--- src/rtl/mdr_pkg.sv ---
// Shared types and constants for the MDR operation scheduler.
// Op codes double as the engine index for the one-hot start vector.
package mdr_pkg;

  localparam int unsigned DefaultDw      = 16;
  localparam int unsigned DefaultTimeout = 64;
  localparam int unsigned NumEng         = 3;

  localparam int unsigned EngMul  = 0;
  localparam int unsigned EngDiv  = 1;
  localparam int unsigned EngSqrt = 2;

  typedef enum logic [1:0] {
    OpMul  = 2'b00,
    OpDiv  = 2'b01,
    OpSqrt = 2'b10,
    OpInv  = 2'b11
  } mdr_op_e;

  typedef enum logic [2:0] {
    StIdle,
    StLoadX,
    StLoadY,
    StDispatch,
    StWait,
    StDone,
    StErr
  } mdr_state_e;

  function automatic logic [NumEng-1:0] eng_onehot(input mdr_op_e op);
    logic [NumEng-1:0] oh;
    oh = '0;
    case (op)
      OpMul:   oh[EngMul]  = 1'b1;
      OpDiv:   oh[EngDiv]  = 1'b1;
      OpSqrt:  oh[EngSqrt] = 1'b1;
      default: oh = '0;
    endcase
    return oh;
  endfunction

endpackage

--- src/rtl/mdr_op_scheduler_if.sv ---
// Host and engine-side signal bundle of the MDR scheduler.
// The scheduler uses the slave view; the host/engine side uses the master view.
interface mdr_op_scheduler_if #(
  parameter int unsigned DW = mdr_pkg::DefaultDw
);

  logic              start;
  logic [1:0]        op;
  logic              load;
  logic [DW-1:0]     data;
  logic              busy;
  logic              load_x;
  logic              load_y;
  logic [1:0]        eng_sel;
  logic [2:0]        eng_start;
  logic [DW-1:0]     eng_x;
  logic [DW-1:0]     eng_y;
  logic [2:0]        eng_ready;
  logic [2*DW-1:0]   eng_res;
  logic [DW-1:0]     eng_rem;
  logic [2*DW-1:0]   result;
  logic [DW-1:0]     remainder;
  logic              ready;
  logic              error;

  modport slave (
    input  start, op, load, data, eng_ready, eng_res, eng_rem,
    output busy, load_x, load_y, eng_sel, eng_start, eng_x, eng_y,
    output result, remainder, ready, error
  );

  modport master (
    output start, op, load, data, eng_ready, eng_res, eng_rem,
    input  busy, load_x, load_y, eng_sel, eng_start, eng_x, eng_y,
    input  result, remainder, ready, error
  );

endinterface

--- src/rtl/mdr_timeout_counter.sv ---
// Clear/enable up-counter with a terminal-count flag at TIMEOUT-1.
module mdr_timeout_counter #(
  parameter int unsigned TIMEOUT = mdr_pkg::DefaultTimeout
) (
  input  logic clk,
  input  logic rst,
  input  logic clr_i,
  input  logic en_i,
  output logic tc_o
);

  localparam int unsigned CntW = (TIMEOUT > 2) ? $clog2(TIMEOUT) : 1;

  logic [CntW-1:0] cnt_q, cnt_d;

  always_comb begin
    cnt_d = cnt_q;
    if (clr_i) begin
      cnt_d = '0;
    end else if (en_i) begin
      cnt_d = cnt_q + 1'b1;
    end
  end

  always_ff @(posedge clk or negedge rst) begin
    if (!rst) begin
      cnt_q <= '0;
    end else begin
      cnt_q <= cnt_d;
    end
  end

  assign tc_o = (cnt_q == CntW'(TIMEOUT - 1));

endmodule

--- src/rtl/mdr_op_scheduler.sv ---
// MDR operation sequencer: collects operands, starts one engine, waits for
// its ready under a timeout, and latches the result. All outputs are registered.
module mdr_op_scheduler
  import mdr_pkg::*;
#(
  parameter int unsigned DW      = DefaultDw,
  parameter int unsigned TIMEOUT = DefaultTimeout
) (
  input logic             clk,
  input logic             rst,
  mdr_op_scheduler_if.slave bus
);

  mdr_state_e      state_q, state_d;
  mdr_op_e         sel_q, sel_d;
  logic [DW-1:0]   x_q, x_d, y_q, y_d;
  logic [2*DW-1:0] res_q, res_d;
  logic [DW-1:0]   rem_q, rem_d;
  logic            busy_q, busy_d;
  logic            load_x_q, load_x_d;
  logic            load_y_q, load_y_d;
  logic [2:0]      eng_start_q, eng_start_d;
  logic            ready_q, ready_d;
  logic            error_q, error_d;

  logic cnt_en, cnt_tc, sel_ready;

  // Counter runs through DISPATCH and WAIT so it reads 1 in the first WAIT cycle,
  // making ERR land exactly TIMEOUT cycles after DISPATCH.
  assign cnt_en    = (state_q == StDispatch) || (state_q == StWait);
  assign sel_ready = |(eng_onehot(sel_q) & bus.eng_ready);

  mdr_timeout_counter #(
    .TIMEOUT (TIMEOUT)
  ) u_timeout (
    .clk   (clk),
    .rst   (rst),
    .clr_i (!cnt_en),
    .en_i  (cnt_en),
    .tc_o  (cnt_tc)
  );

  always_comb begin
    state_d = state_q;
    sel_d   = sel_q;
    x_d     = x_q;
    y_d     = y_q;
    res_d   = res_q;
    rem_d   = rem_q;
    error_d = error_q;

    case (state_q)
      StIdle: begin
        if (bus.start) begin
          sel_d   = mdr_op_e'(bus.op);
          error_d = 1'b0;
          state_d = (mdr_op_e'(bus.op) == OpInv) ? StErr : StLoadX;
        end
      end
      StLoadX: begin
        if (bus.load) begin
          x_d = bus.data;
          if (sel_q == OpSqrt) begin
            y_d     = '0;
            state_d = StDispatch;
          end else begin
            state_d = StLoadY;
          end
        end
      end
      StLoadY: begin
        if (bus.load) begin
          y_d     = bus.data;
          state_d = ((sel_q == OpDiv) && (bus.data == '0)) ? StErr : StDispatch;
        end
      end
      StDispatch: state_d = StWait;
      StWait: begin
        // Ready takes priority over a coincident timeout.
        if (sel_ready) begin
          res_d   = bus.eng_res;
          rem_d   = (sel_q == OpMul) ? '0 : bus.eng_rem;
          state_d = StDone;
        end else if (cnt_tc) begin
          state_d = StErr;
        end
      end
      StDone:  state_d = StIdle;
      StErr:   state_d = StIdle;
      default: state_d = StIdle;
    endcase

    if (state_d == StErr) begin
      error_d = 1'b1;
      res_d   = '0;
      rem_d   = '0;
    end

    busy_d      = (state_d != StIdle);
    load_x_d    = (state_d == StLoadX);
    load_y_d    = (state_d == StLoadY);
    eng_start_d = (state_d == StDispatch) ? eng_onehot(sel_d) : 3'b000;
    ready_d     = (state_d == StDone) || (state_d == StErr);
  end

  always_ff @(posedge clk or negedge rst) begin
    if (!rst) begin
      state_q     <= StIdle;
      sel_q       <= OpMul;
      x_q         <= '0;
      y_q         <= '0;
      res_q       <= '0;
      rem_q       <= '0;
      busy_q      <= 1'b0;
      load_x_q    <= 1'b0;
      load_y_q    <= 1'b0;
      eng_start_q <= 3'b000;
      ready_q     <= 1'b0;
      error_q     <= 1'b0;
    end else begin
      state_q     <= state_d;
      sel_q       <= sel_d;
      x_q         <= x_d;
      y_q         <= y_d;
      res_q       <= res_d;
      rem_q       <= rem_d;
      busy_q      <= busy_d;
      load_x_q    <= load_x_d;
      load_y_q    <= load_y_d;
      eng_start_q <= eng_start_d;
      ready_q     <= ready_d;
      error_q     <= error_d;
    end
  end

  assign bus.busy      = busy_q;
  assign bus.load_x    = load_x_q;
  assign bus.load_y    = load_y_q;
  assign bus.eng_sel   = sel_q;
  assign bus.eng_start = eng_start_q;
  assign bus.eng_x     = x_q;
  assign bus.eng_y     = y_q;
  assign bus.result    = res_q;
  assign bus.remainder = rem_q;
  assign bus.ready     = ready_q;
  assign bus.error     = error_q;

endmodule

--- src/flat_wrapper.sv ---
// flat-port wrapper written by rule: the top's interface ports become plain ports
module mdr_op_scheduler_flat import mdr_pkg::*;
#(
  parameter int unsigned DW      = DefaultDw,
  parameter int unsigned TIMEOUT = DefaultTimeout
)
  (clk, rst, bus_start, bus_op, bus_load, bus_data, bus_eng_ready, bus_eng_res, bus_eng_rem, bus_busy, bus_load_x, bus_load_y, bus_eng_sel, bus_eng_start, bus_eng_x, bus_eng_y, bus_result, bus_remainder, bus_ready, bus_error);
  mdr_op_scheduler_if #(.DW(DW)) bus_i ();
  input logic clk;
  input logic rst;
  input wire logic [$bits(bus_i.start)-1:0] bus_start;
  input wire logic [$bits(bus_i.op)-1:0] bus_op;
  input wire logic [$bits(bus_i.load)-1:0] bus_load;
  input wire logic [$bits(bus_i.data)-1:0] bus_data;
  input wire logic [$bits(bus_i.eng_ready)-1:0] bus_eng_ready;
  input wire logic [$bits(bus_i.eng_res)-1:0] bus_eng_res;
  input wire logic [$bits(bus_i.eng_rem)-1:0] bus_eng_rem;
  output wire logic [$bits(bus_i.busy)-1:0] bus_busy;
  output wire logic [$bits(bus_i.load_x)-1:0] bus_load_x;
  output wire logic [$bits(bus_i.load_y)-1:0] bus_load_y;
  output wire logic [$bits(bus_i.eng_sel)-1:0] bus_eng_sel;
  output wire logic [$bits(bus_i.eng_start)-1:0] bus_eng_start;
  output wire logic [$bits(bus_i.eng_x)-1:0] bus_eng_x;
  output wire logic [$bits(bus_i.eng_y)-1:0] bus_eng_y;
  output wire logic [$bits(bus_i.result)-1:0] bus_result;
  output wire logic [$bits(bus_i.remainder)-1:0] bus_remainder;
  output wire logic [$bits(bus_i.ready)-1:0] bus_ready;
  output wire logic [$bits(bus_i.error)-1:0] bus_error;
  assign bus_i.start = bus_start;
  assign bus_i.op = bus_op;
  assign bus_i.load = bus_load;
  assign bus_i.data = bus_data;
  assign bus_i.eng_ready = bus_eng_ready;
  assign bus_i.eng_res = bus_eng_res;
  assign bus_i.eng_rem = bus_eng_rem;
  assign bus_busy = bus_i.busy;
  assign bus_load_x = bus_i.load_x;
  assign bus_load_y = bus_i.load_y;
  assign bus_eng_sel = bus_i.eng_sel;
  assign bus_eng_start = bus_i.eng_start;
  assign bus_eng_x = bus_i.eng_x;
  assign bus_eng_y = bus_i.eng_y;
  assign bus_result = bus_i.result;
  assign bus_remainder = bus_i.remainder;
  assign bus_ready = bus_i.ready;
  assign bus_error = bus_i.error;
  mdr_op_scheduler #(.DW(DW), .TIMEOUT(TIMEOUT)) u_core (.clk(clk), .rst(rst), .bus(bus_i));
endmodule
--- config.mk ---
export PLATFORM = ihp-sg13g2
export DESIGN_NAME = mdr_op_scheduler_flat
export DESIGN_NICKNAME = d
export VERILOG_FILES = /design/src/rtl/mdr_pkg.sv /design/src/rtl/mdr_op_scheduler_if.sv /design/src/rtl/mdr_timeout_counter.sv /design/src/rtl/mdr_op_scheduler.sv /design/src/flat_wrapper.sv
export SDC_FILE = /design/constraint.sdc
export NUM_CORES = 1
export LEC_CHECK = 0
export ABC_AREA = 0
export BUFFER_PORTS_ARGS = -buffer_cell sg13g2_buf_4
export CAP_MARGIN = 0
export CORE_ASPECT_RATIO = 0.8
export CORE_MARGIN = 20
export CORE_UTILIZATION = 40
export CTS_BUF_LIST = sg13g2_buf_4
export DETAILED_ROUTE_END_ITERATION = 8
export PLACE_DENSITY = 0.67
export RECOVER_POWER = 25
export SYNTH_ARGS = -nofsm -noshare
export SYNTH_HDL_FRONTEND = slang
export SYNTH_HIERARCHICAL = 1
export SYNTH_SLANG_ARGS = --single-unit
--- constraint.sdc ---
create_clock -name clk -period 1.5 [get_ports clk]
set_input_delay 0.15 -clock clk [delete_from_list [all_inputs] [get_ports clk]]
set_output_delay 0.15 -clock clk [all_outputs]
set_load 0.005 [all_outputs]
==> summary.md, run 1 <==
| Metric | Value |
|---|---|
| Status | `finished with violations` |
| Failing checks | `max-fanout violations` |
| Die Y-Extent | `164 microns` |
| Tap cell count | `0` |
| Warnings from Yosys | `5` |
| Most used standard cell by instance count after synthesis | `dfrbpq_1` |
| N_diodes | `0` |
| Post-synthesis cell area | `7670 sq um` |
| Post-synth top cells | `dfrbpq_1, nand2_1, a21oi_1` |
| Pre-CTS setup slack | `0.0988 ns` |
| Final setup TNS | `0 ns` |
| CP startpoint kind | `input pin` |
| PD cells | `880 nW/um^2` |
| Period minus WS final | `approximately 1.4 ns` |
| Leak Pwr | `575 nW` |
| MaxCap Viol Count | `0` |
| Final Power | `9.63 mW` |
| CTS max path bufs | `2` |
| Fin crit share | `94.5%` |
| GRT Residual Overflow | `0` |
| Cell variety after synth | `26` |
| Hold Violations, Final | `0` |
| Clock transition at the registers of the reported paths | `0.05 ns` |
| Setup ws final | `just over 0.08 ns` |
| Hold buffer count at cts | `0` |
| WP data arrival | `1.59 ns` |
| DR iter-0 viols | `217` |
| Root Buffer | `buf_4` |
| # resized after CTS | `0` |
| Synth area leader | `dfrbpq_1` |
| Top Ports | `163` |
| Initial core utilization | `41.0%` |
| Largest net degree at the start of global routing | `17` |
| Worst-margin pin slew | `0.258 ns` |
| Design area | `11,000 sq um` |
| Num Clock Sinks | `99` |
| Sequential share of the synthesized area | `63.2%` |
| Chip width | `195 microns` |
| Max-fanout violation count | `1` |
| RD Place Congestion | `around 0.57` |
| RSZ-0062 raised after global routing | `no` |
| Global-route wire length before repair | `28,200 microns` |
| Syn Inst Count | `between 400 and 500` |
| IO buf count | `162` |
| Fmax | `705 MHz` |
| Vias in the first global route | `about 4,000` |
| Kind of critical path | `in -> reg` |
| CP endpoint kind | `register` |
| Critical path data required time | `about 1.7 ns` |
| Hold Path Class | `in -> reg` |
| HPWL after detailed placement | `15,400 microns` |
| Layout area overhead | `42.8%` |
| Num CTS Buffers | `17` |
| Initial DRT Pass Iterations | `4` |
| Final WL | `roughly 19,000 microns` |
| Via density | `~5.8` |
| Final setup viols | `0` |
| Post CTS Setup Buffer Count | `0` |
| Clock Latency Late Sink | `0.30 ns` |
| H-tree level count | `4` |
| Initial antenna violation count | `0` |
| Fillcell total | `949` |
| CP Max Fanout | `8` |
| Main synth FF type | `dfrbpq_1` |
| NumNets Final | `719` |
| Relative slew slack | `89.7%` |
| Post-route DRC | `0` |
| ANT nets after route | `0` |
| CTS tree | `built` |
| Core ar. | `18,700 sq um` |
| DP Area | `around 10,000 sq um` |
| VDD IR-drop max | `about 13 mV` |
| Via count | `3,788` |
| Max-slew violations | `0` |
| Area contributors post-synth | `dfrbpq_1, nand2_1, a21oi_1` |
| Proportion of netlist area held by the largest area contributor | `between 60% and 70%` |
| Final hold slack | `~0.022 ns` |
| Wire per inst | `28.3 microns` |
| Clock Skew | `0.00803 ns` |
| All-Layer GR Usage | `under 10%` |
| Die area | `31,900 sq um` |
| Synth Net Count | `487` |
| Core Rows | `32` |
| Share of cells above drive strength 1 | `29.1%` |
| Mean Syn Cell Area | `18.5 sq um` |
| Synth Register Bits | `99` |
cells in the final DEF, fill, tap and decap left out:
cell type,n
buf_4,178
dfrbpq_1,99
nand2_1,86
buf_1,50
a21oi_1,50
nand3_1,38
inv_1,37
o21ai_1,21
mux2_1,19
dlygate4sd3_1,16
nor2_1,10
nor4_1,6
buf_8,6
buf_2,6
and3_1,5
or2_1,4
nor2b_1,3
or3_1,3
nor3_1,3
nand2b_1,2
a221oi_1,2
and2_1,2
nand4_1,2
a21o_1,2
xnor2_1,2
xor2_1,2
a22oi_1,1
a21oi_2,1
and4_1,1
state kept, by name, summed over array words and instances (netlist names):
signal / flops
u_core/bus.eng_x: 16
u_core/bus.load_x: 1
u_core/bus.eng_start: 3
u_core/bus.busy: 1
u_core/bus.result: 32
u_core/bus.remainder: 16
u_core/bus.eng_sel: 2
u_core/u_timeout/cnt_q: 6
u_core/bus.ready: 1
u_core/state_q: 3
u_core/bus.load_y: 1
u_core/bus.error: 1
u_core/bus.eng_y: 16
critical path: stages:
cell and delay, ns:
dlygate4sd3_1 0.36, buf_4 0.08, nor4_1 0.16, nand3_1 0.19
or3_1 0.21, a21oi_2 0.15, buf_8 0.12, buf_2 0.12
a21oi_1 0.05
per-stage QoR:
stage	utilization, %	cells
after floorplan	-	414
after global placement	55.6	611
after detailed placement	55.6	611
final	58.6	657
after CTS	57.2	641
after global routing	58.6	657
cell type report:
| type | instances | area [sq um] | share of cell area [%] |
|---|---|---|---|
| Clock buffer | 17 | 247 | 2.25 |
| Timing Repair Buffer | 239 | 3160 | 28.8 |
| Inverter | 24 | 131 | 1.19 |
| Clock inverter | 13 | 70.8 | 0.646 |
| Sequential cell | 99 | 4850 | 44.3 |
| Multi-Input combinational cell | 265 | 2500 | 22.8 |
metal layers:
| metal | up-vias | wire length, microns | global-route usage [%] |
|---|---|---|---|
| Metal5 | - | 0 | 0 |
| Metal4 | 0 | 393 | 0 |
| Metal3 | 63 | 8230 | 12.5 |
| Metal2 | 1774 | 10000 | 19.8 |
| Metal1 | 1951 | - | - |
kinds of logic after synthesis:
kind of cell | count (synthesis) | synth area share, %
buf+inv | 50 | 4.21
simple gates | 165 | 17.9
compound gates | 77 | 9.44
mux | 19 | 4.49
xor+xnor | 4 | 0.757
flops | 99 | 63.2
power by group:
group | internal, mW | switching [mW]
clock network | 0.441 | 0.578
registers | 5.17 | 0.452
logic | 1.77 | 1.22
total | 7.38 | 2.25
path summary, 6_finish.rpt:
check	startpoint	end	slack (ns)	cells after the start
setup / recovery	bus_data[5]	u_core/bus.result[21]	0.08	9
hold / removal	bus_eng_res[4]	u_core/bus.result[4]	0.02	3
setup reg to reg	u_core/state_q[1]	u_core/u_timeout/cnt_q[5]	0.15	6
hold reg to reg	u_core/bus.result[10]	u_core/bus.result[10]	0.30	2
max in group asynchronous	rst	u_core/bus.remainder[1]	0.77	3
min in group asynchronous	rst	u_core/bus.eng_x[15]	0.18	1
Power figures use the tool's default switching activity.
==> run 2, diff against run 1 <==
--- a/config.mk
+++ b/config.mk
@@ -11,10 +11,11 @@
 export CORE_ASPECT_RATIO = 0.8
 export CORE_MARGIN = 20
 export CORE_UTILIZATION = 40
-export CTS_BUF_LIST = sg13g2_buf_4
+export CTS_BUF_LIST = sg13g2_buf_8
 export DETAILED_ROUTE_END_ITERATION = 8
 export PLACE_DENSITY = 0.67
 export RECOVER_POWER = 25
+export SKIP_CTS_REPAIR_TIMING = 1
 export SYNTH_ARGS = -nofsm -noshare
 export SYNTH_HDL_FRONTEND = slang
 export SYNTH_HIERARCHICAL = 1
==> run 2 against run 1 <==
Compared with the run above:
- the flow still finishes with violations (max-fanout violations)
- combinational power about the same
- register-to-register slack hardly changed
- first-iteration DRC count down 9.7%
- global-route usage barely moved
- critical path type is now reg -> reg
- largest power group unchanged
- highest routed layer unchanged
==> summary.md, run 2 (synthesized netlist as in run 1, its figures left out) <==
| Metric | Value |
|---|---|
| ANT nets after route | `0` |
| Num CTS Buffers | `17` |
| Global-route wire length before repair | `about 28,000 microns` |
| Kind of critical path | `reg -> reg` |
| Vias in the first global route | `4,061` |
| Max-slew violations | `0` |
| Clock Skew | `0.00801 ns` |
| Leak Pwr | `584 nW` |
| CP startpoint kind | `register` |
| Period minus WS final | `1.35 ns` |
| Die area | `31,900 sq um` |
| Setup ws final | `between 0.15 and 0.2 ns` |
| Relative slew slack | `between 80% and 90%` |
| Tap cell count | `0` |
| Post-layout util | `just under 60%` |
| Via density | `between 5 and 6` |
| RSZ-0062 raised after global routing | `no` |
| Status | `finished with violations` |
| Die Y-Extent | `164 microns` |
| Core Rows | `32` |
| Final setup TNS | `0 ns` |
| Root Buffer | `buf_8` |
| Clock transition at the registers of the reported paths | `0.03 ns` |
| Largest net degree at the start of global routing | `17` |
| Cell Count, Final, Fillers Out | `641` |
| PD cells | `932 nW/um^2` |
| Placed insts | `611` |
| CP endpoint kind | `register` |
| NumNets Final | `about 700` |
| Final Power | `10.1 mW` |
| All-Layer GR Usage | `7.86%` |
| H-tree level count | `4` |
| N_diodes | `0` |
| Core ar. | `18,700 sq um` |
| Fin crit share | `89.9%` |
| Final setup viols | `0` |
| Initial antenna violation count | `0` |
| Worst-margin pin slew | `0.262 ns` |
| Final WL | `approximately 18,000 microns` |
| IO buf count | `162` |
| Chip width | `a little under 200 microns` |
| DR iter-0 viols | `196` |
| RD Place Congestion | `about 0.57` |
| Pre-CTS setup slack | `0.0988 ns` |
| Critical path data required time | `~1.6 ns` |
| DP Area | `between 10,000 and 15,000 sq um` |
| Share of cells above drive strength 1 | `29.8%` |
| MaxCap Viol Count | `0` |
| Most common cell after layout, fill and taps aside | `buf_4` |
| Design area | `10,800 sq um` |
| Initial core utilization | `41.0%` |
| Failing checks | `max-fanout violations` |
| Max-fanout violation count | `1` |
| GRT Residual Overflow | `0` |
| WP data arrival | `1.45 ns` |
| Max reg flops | `32` |
| Layout area overhead | `41.4%` |
| Hold Violations, Final | `0` |
| VDD IR-drop max | `13.6 mV` |
| Num Clock Sinks | `99` |
| Final hold slack | `0.0910 ns` |
| CTS tree | `built` |
| Post-route DRC | `0` |
| Hold Path Class | `in -> reg` |
| CP Max Fanout | `5` |
| Initial DRT Pass Iterations | `5` |
| HPWL after detailed placement | `15,400 microns` |
| Fmax | `approximately 740 MHz` |
| CTS max path bufs | `2` |
| Wire per inst | `28.8 microns` |
| Top Ports | `163` |
| Most used cells in the layout excluding fill and tap cells | `buf_4, dfrbpq_1, nand2_1, buf_1, a21oi_1` |
| Via count | `3,739` |
| Clock Latency Late Sink | `between 0.2 and 0.25 ns` |
run 2: cell count changes in the layout (fill, tap and decap cells not counted):
cell / change
buf_8: +17
dlygate4sd3_1: -16
buf_4: -17
run 2: routing by layer:
| layer | vias up | global-route usage [%] | routed length, microns |
|---|---|---|---|
| Metal1 | 1922 | - | - |
| Metal2 | 1776 | 19.8 | 9940 |
| Metal3 | 41 | 12.6 | 8290 |
| Metal4 | 0 | 0 | 205 |
| Metal5 | - | 0 | 0 |
run 2: path summary, 6_finish.rpt:
| path | start | end | slack, ns | depth (start not counted) |
|---|---|---|---|---|
| max | u_core/state_q[1] | u_core/u_timeout/cnt_q[5] | 0.15 | 6 |
| max reg2reg | u_core/state_q[1] | u_core/u_timeout/cnt_q[5] | 0.15 | 6 |
| max in group asynchronous | rst | u_core/bus.remainder[1] | 0.69 | 3 |
| min in group asynchronous | rst | u_core/bus.eng_x[3] | 0.25 | 1 |
| min | bus_eng_res[25] | u_core/bus.result[25] | 0.09 | 3 |
| min reg2reg | u_core/bus.result[10] | u_core/bus.result[10] | 0.30 | 2 |
run 2: worst max-delay path: stages, from the launching register on:
cell,delay (ns)
dfrbpq_1,0.22
nor2b_1,0.21
nand2_1,0.12
nand2_1,0.12
nand4_1,0.28
or3_1,0.20
a21oi_1,0.08
run 2: cell type report:
cell class | instances | area [sq um]
fill | 944 | 7850
sequential | 99 | 4850
timing repair buffer | 223 | 2900
multi-input combinational | 265 | 2500
clock buffer | 17 | 401
inverter | 24 | 131
clock inverter | 13 | 70.8
run 2: power by group:
group          switching [mW]  internal, mW
Combinational            1.22          1.75
Sequential              0.451          5.18
Clock                   0.651         0.852
